[src/rtl/bpsk_correlator_demod.sv]
// ----------------------------------------------------------------------------
// bpsk_correlator_demod
//
// Integrate-and-dump BPSK demodulator. Each valid sample is multiplied by the
// reference sine amplitude for the current phase. The products are summed
// over SAMPLES_PER_SYMBOL samples. Once per symbol the block emits a hard
// bit, a soft metric, a low-confidence flag and a saturation flag.
//
// Ports
//   clock         in   system clock, rising edge
//   reset_n       in   synchronous active-low reset
//   sample_valid  in   signal carries a valid sample this cycle
//   signal        in   signed received sample
//   ref_phase     out  index into the external sine table
//   ref_amp       in   signed table amplitude for ref_phase (same cycle)
//   resync        in   start a new symbol at the current sample
//   threshold     in   magnitude below which a decision is low-confidence
//   sym_valid     out  one-cycle pulse, symbol outputs updated
//   sym_bit       out  decided bit (optionally differentially decoded)
//   sym_soft      out  signed soft metric
//   low_conf      out  |final sum| < threshold
//   saturated     out  accumulator clipped during this symbol
//   symbol_count  out  symbols emitted, wraps silently
// ----------------------------------------------------------------------------
module bpsk_correlator_demod #(
   parameter int DATA_WIDTH         = 16,
   parameter int SAMPLES_PER_SYMBOL = 32,
   parameter int ACC_WIDTH          = 48,
   parameter int SOFT_WIDTH         = 16,
   parameter int SOFT_SHIFT         = 8,
   parameter bit DIFFERENTIAL       = 1'b0
) (
   input  logic                         clock,
   input  logic                         reset_n,
   input  logic                         sample_valid,
   input  logic signed [DATA_WIDTH-1:0] signal,
   output logic        [15:0]           ref_phase,
   input  logic signed [DATA_WIDTH-1:0] ref_amp,
   input  logic                         resync,
   input  logic        [ACC_WIDTH-2:0]  threshold,
   output logic                         sym_valid,
   output logic                         sym_bit,
   output logic signed [SOFT_WIDTH-1:0] sym_soft,
   output logic                         low_conf,
   output logic                         saturated,
   output logic        [15:0]           symbol_count
);

   localparam int PROD_WIDTH = 2 * DATA_WIDTH;
   // Working width for the raw sum: wide enough that acc + product never wraps.
   localparam int SUM_WIDTH  = ((ACC_WIDTH > PROD_WIDTH) ? ACC_WIDTH : PROD_WIDTH) + 2;

   localparam logic signed [ACC_WIDTH-1:0] ACC_MAX = {1'b0, {(ACC_WIDTH-1){1'b1}}};
   localparam logic signed [ACC_WIDTH-1:0] ACC_MIN = {1'b1, {(ACC_WIDTH-1){1'b0}}};
   localparam logic signed [ACC_WIDTH-1:0] SOFT_MAX =
      {{(ACC_WIDTH-SOFT_WIDTH+1){1'b0}}, {(SOFT_WIDTH-1){1'b1}}};
   localparam logic signed [ACC_WIDTH-1:0] SOFT_MIN =
      {{(ACC_WIDTH-SOFT_WIDTH+1){1'b1}}, {(SOFT_WIDTH-1){1'b0}}};
   localparam logic [15:0] LAST_PHASE = 16'(SAMPLES_PER_SYMBOL - 1);

   logic        [15:0]           phase;
   logic signed [ACC_WIDTH-1:0]  acc;
   logic                         sat_pending;
   logic                         prev_decision;

   logic signed [PROD_WIDTH-1:0] product;
   logic signed [SUM_WIDTH-1:0]  raw_sum;
   logic signed [ACC_WIDTH-1:0]  next_sum;
   logic                         clip;
   logic signed [ACC_WIDTH-1:0]  shifted;
   logic signed [ACC_WIDTH-1:0]  soft_clamped;
   logic        [ACC_WIDTH-1:0]  magnitude;
   logic                         decision;
   logic                         final_sample;

   // resync restarts the symbol on this very sample, so the table lookup must
   // already point at phase 0 in the same cycle.
   assign ref_phase = resync ? 16'd0 : phase;

   assign product      = signal * ref_amp;
   assign final_sample = sample_valid && !resync && (phase == LAST_PHASE);

   // NOTE: every signal assigned in always_comb gets a default at the top of
   // the block, so no path can leave it unassigned and infer a latch.
   always_comb begin
      raw_sum      = '0;
      next_sum     = '0;
      clip         = 1'b0;
      shifted      = '0;
      soft_clamped = '0;
      magnitude    = '0;
      decision     = 1'b0;

      // A resync sample starts from an empty accumulator.
      raw_sum = (resync ? SUM_WIDTH'(0) : SUM_WIDTH'(acc)) + SUM_WIDTH'(product);

      if (raw_sum > SUM_WIDTH'(ACC_MAX)) begin
         next_sum = ACC_MAX;
         clip     = 1'b1;
      end else if (raw_sum < SUM_WIDTH'(ACC_MIN)) begin
         next_sum = ACC_MIN;
         clip     = 1'b1;
      end else begin
         next_sum = ACC_WIDTH'(raw_sum);
      end

      decision = next_sum[ACC_WIDTH-1];

      shifted = next_sum >>> SOFT_SHIFT;
      if (shifted > SOFT_MAX)      soft_clamped = SOFT_MAX;
      else if (shifted < SOFT_MIN) soft_clamped = SOFT_MIN;
      else                         soft_clamped = shifted;

      // The most negative sum has no positive twin; report it as full scale.
      if (next_sum == ACC_MIN)      magnitude = ACC_MAX;
      else if (next_sum < 0)        magnitude = -next_sum;
      else                          magnitude = next_sum;
   end

   // NOTE: all state here uses non-blocking assignments, and the reset is
   // sampled on the clock edge, so it takes effect on the edge like any input.
   always_ff @(posedge clock) begin
      if (!reset_n) begin
         phase         <= '0;
         acc           <= '0;
         sat_pending   <= 1'b0;
         prev_decision <= 1'b0;
         sym_valid     <= 1'b0;
         sym_bit       <= 1'b0;
         sym_soft      <= '0;
         low_conf      <= 1'b0;
         saturated     <= 1'b0;
         symbol_count  <= '0;
      end else begin
         sym_valid <= 1'b0;
         if (sample_valid) begin
            if (resync) begin
               acc         <= next_sum;
               phase       <= 16'd1;
               sat_pending <= 1'b0;
            end else if (final_sample) begin
               sym_valid     <= 1'b1;
               sym_bit       <= DIFFERENTIAL ? (decision ^ prev_decision) : decision;
               prev_decision <= decision;
               sym_soft      <= SOFT_WIDTH'(soft_clamped);
               low_conf      <= (magnitude < {1'b0, threshold});
               saturated     <= sat_pending | clip;
               symbol_count  <= symbol_count + 16'd1;
               acc           <= '0;
               phase         <= '0;
               sat_pending   <= 1'b0;
            end else begin
               acc         <= next_sum;
               phase       <= phase + 16'd1;
               sat_pending <= sat_pending | clip;
            end
         end else if (resync) begin
            acc         <= '0;
            phase       <= '0;
            sat_pending <= 1'b0;
         end
      end
   end

endmodule

[config.mk]
export PLATFORM = ihp-sg13g2
export DESIGN_NAME = bpsk_correlator_demod
export DESIGN_NICKNAME = d
export VERILOG_FILES = /design/src/rtl/bpsk_correlator_demod.sv
export SDC_FILE = /design/constraint.sdc
export NUM_CORES = 1
export LEC_CHECK = 0
export BUFFER_PORTS_ARGS = -buffer_cell sg13g2_buf_2
export CAP_MARGIN = 20
export CORE_MARGIN = 17
export CORE_UTILIZATION = 40
export DETAILED_ROUTE_END_ITERATION = 12
export SYNTH_ARGS = -nofsm -noshare
export SYNTH_HDL_FRONTEND = slang
export SYNTH_SLANG_ARGS = --single-unit
export TNS_END_PERCENT = 50
[constraint.sdc]
create_clock -name clock -period 6.8 [get_ports clock]
set_clock_uncertainty 0.15 [all_clocks]
set_input_delay 0.68 -clock clock [delete_from_list [all_inputs] [get_ports clock]]
set_output_delay 0.68 -clock clock [all_outputs]
set_load 0.02 [all_outputs]
==> impl_metrics.py <==
metrics = {
    "worst_setup_path": {
        "startpoint": "ref_amp[1]",
        "crit_type": "input pin to register",
        "max_stage_delay_ps": 220,
        "rrSetupSlack_ps": 840,
        "startpoint_type": "input pin",
        "cp_top_family": "simple AND/OR/NAND/NOR gates",
        "path_max_fanout": 8,
        "cp.depth": 43,
        "r2r-end": "low_conf",
        "required_ps": 6750,
        "critPathArrivalTime_ps": 6510,
        "crit_slowest_cell": "o21ai_1",
        "endpoint": "low_conf",
        "rr_worst_depth": 38,
        "crit_path_end_kind": "register",
        "reg2reg_from": "acc[27]",
        "cp_num_buf_inv": 12,
    },
    "grt": {
        "grt_use_total_pct": 10.44,
        "grt_busiest_layer": "Metal2",
        "grt_max_degree": 17,
        "metal4_usage_pct": 0.4900,
        "overflow": 0,
        "use_metal2_pct": 25.45,
        "grt_pass1_vias": 35989,
        "antenna_found_initial": 0,
        "grt_pass1_wl_um": 235500,
        "grtUsagemetal3_pct": 16.68,
    },
    "synthesis": {
        "synth_ff_type": "dfrbpq_1",
        "ys_warn_count": 1,
        "syn-cell-area_um2": 61960,
        "avgSynthCellArea_um2": 10.89,
        "synth_cells": 5689,
        "ys_ff_latch": 100,
        "synth_cell_types": 40,
        "ys_seq_area_share_pct": 7.908,
    },
    "outcome": {
        "status": "finished, violations left",
        "failed_checks": "max-fanout violations",
    },
    "timing": {
        "maxSlewHeadroom_pct": 79.55,
        "drv_fanout": 1,
        "max_freq_mhz": 152.4,
        "max_slew.worst_pin.slew_ps": 512.7,
        "drv_slew": 0,
        "finalCritPeriodShare_pct": 96.50,
        "hold_viol": 0,
        "finalSetupViolCount": 0,
        "fin_crit_ps": 6562,
    },
    "detailed_routing": {
        "num_vias": 39575,
        "vias_per_cell": 6.682,
        "firstDrtPassIters": 5,
        "route.detailed.drc": 0,
        "wl_per_cell_um": 26.19,
        "ant_nets": 0,
        "dr.first_iter.drc_count": 2940,
        "postRouteWirelength_um": 155100,
    },
    "floorplan": {
        "num_rows": 103,
        "die_y_um": 427.6,
        "well_tap_count": 0,
        "dieArea_um2": 182800,
        "io_pins": 135,
        "coreArea_um2": 153100,
        "fp.dieW_um": 427.6,
        "initial_utilization_pct": 40.48,
    },
    "clocking": {
        "clock_latency_ps": 230,
        "cts_made_buffers": 17,
        "htree_num_levels": 4,
        "cts_tree": "done",
        "clk_pin_slew_ps": 40,
        "holdBufCountCts": 0,
        "clockRootBuffer": "buf_16",
        "cts_buffer_depth": 2,
        "clkSinkCount": 100,
    },
    "run": {
        "cap_violations": 0,
    },
    "worst_hold_path": {
        "hold_class": "register to register",
    },
    "final_layout": {
        "final_area_um2": 61910,
        "syn_to_final_growth_pct": -0.07914,
        "final_nets": 5996,
        "drive_gt1_share_pct": 5.926,
        "n_antenna_cell": 0,
    },
    "place": {
        "place_area_um2": 59720,
        "dp_hpwl_um": 130300,
        "port_buffers": 134,
        "place.gp.congestion": 0.5267,
    },
}
stage by stage:
step	cells	hold WS [ps]	setup WS, ps	utilization, %	setup TNS [ps]
CTS	5777	141.2	4.419	39.57	0
finish	5923	144.6	238.0	40.45	0
floorplan	5788	113.2	885.5	-	0
global placement	5748	125.3	-156.8	39.02	-156.8
global route	5923	168.7	-72.69	40.45	-141.5
detailed placement	5748	130.7	-227.9	39.02	-445.0
placed cells by master, fill, tap and decap left out, types with 115 or more instances in the layout:
| cell type | Yosys | final |
|---|---|---|
| a21o_1 | 176 | 176 |
| a21oi_1 | 367 | 365 |
| a221oi_1 | 115 | 115 |
| a22oi_1 | 242 | 242 |
| and2_1 | 156 | 155 |
| buf_1 | 396 | 587 |
| buf_2 | 150 | 234 |
| inv_1 | 187 | 199 |
| nand2_1 | 660 | 656 |
| nand2b_1 | 129 | 128 |
| nand3_1 | 230 | 230 |
| nand4_1 | 137 | 137 |
| nor2_1 | 496 | 492 |
| o21ai_1 | 598 | 598 |
| or2_1 | 125 | 125 |
| xnor2_1 | 520 | 520 |
| xor2_1 | 190 | 190 |
synthesized netlist by cell type, types with 137 or more instances:
master,count,area share [%]
nand2_1,660,7.7
o21ai_1,598,8.8
xnor2_1,520,12
nor2_1,496,5.8
buf_1,396,4.6
a21oi_1,367,5.4
a22oi_1,242,4.2
nand3_1,230,3.4
xor2_1,190,4.5
inv_1,187,1.6
a21o_1,176,3.6
and2_1,156,2.3
buf_2,150,2.2
nand4_1,137,2.4
metal layers:
| layer | routed length (µm) | share of wire (%) |
|---|---|---|
| Metal2 | 75540 | 49 |
| Metal3 | 67890 | 44 |
| Metal4 | 11430 | 7.4 |
| Metal5 | 246 | 0.16 |
cell type report:
class,count,area [µm²]
clock buffer,17,771.1
clock inverter,12,65.32
fill,10217,91150
inverter,188,1025
multi-input combinational,4660,47580
sequential,100,4899
tie,100,725.8
timing repair buffer,846,6846
worst register-to-register path, delay by kind of cell (launching register included):
kind                   cells  stage delay, ps
AO/OA/AOI/OAI             16            2430
AND/OR/NAND/NOR           10            1370
buffers and inverters      9            1190
XOR/XNOR                   2             300
multiplexers               1             230
flip-flops                 1             190
state kept, by name, summed over array words and instances, names as in the netlist:
signal        cells
sym_soft         15
sym_bit           1
sym_valid         1
saturated         1
acc              48
phase            16
low_conf          1
sat_pending       1
symbol_count     16
kinds of logic (layout without fill, tap and decap cells):
kind of cell    after synthesis  count (layout)  synth area share (%)
mux                          48              48                 1.406
flops                       100             100                 7.908
compound gates             1509            1509                 24.93
simple gates               2393            2393                 33.64
other cells                   1             100               0.01172
xor+xnor                    710             710                 16.64
buf+inv                     928            1063                 15.47
worst min path at each step:
stage / startpoint / end / slack [ps] / cells after the start
after floorplan: sat_pending / sat_pending / 110 / 2
after global placement: sat_pending / sat_pending / 130 / 2
after detailed placement: sat_pending / sat_pending / 130 / 2
after CTS: sat_pending / sat_pending / 140 / 2
after global routing: sat_pending / sat_pending / 170 / 2
final: sat_pending / sat_pending / 140 / 2
what timing repair did:
action | in CTS | in global routing
setup buffers | 0 | 146
endpoints found under the setup margin | 0 | 16
gates resized for setup | 0 | 37
Power is left out: the tool's default activity adds up to more than one toggle a clock period on the data nets, which glitch-free logic cannot reach.
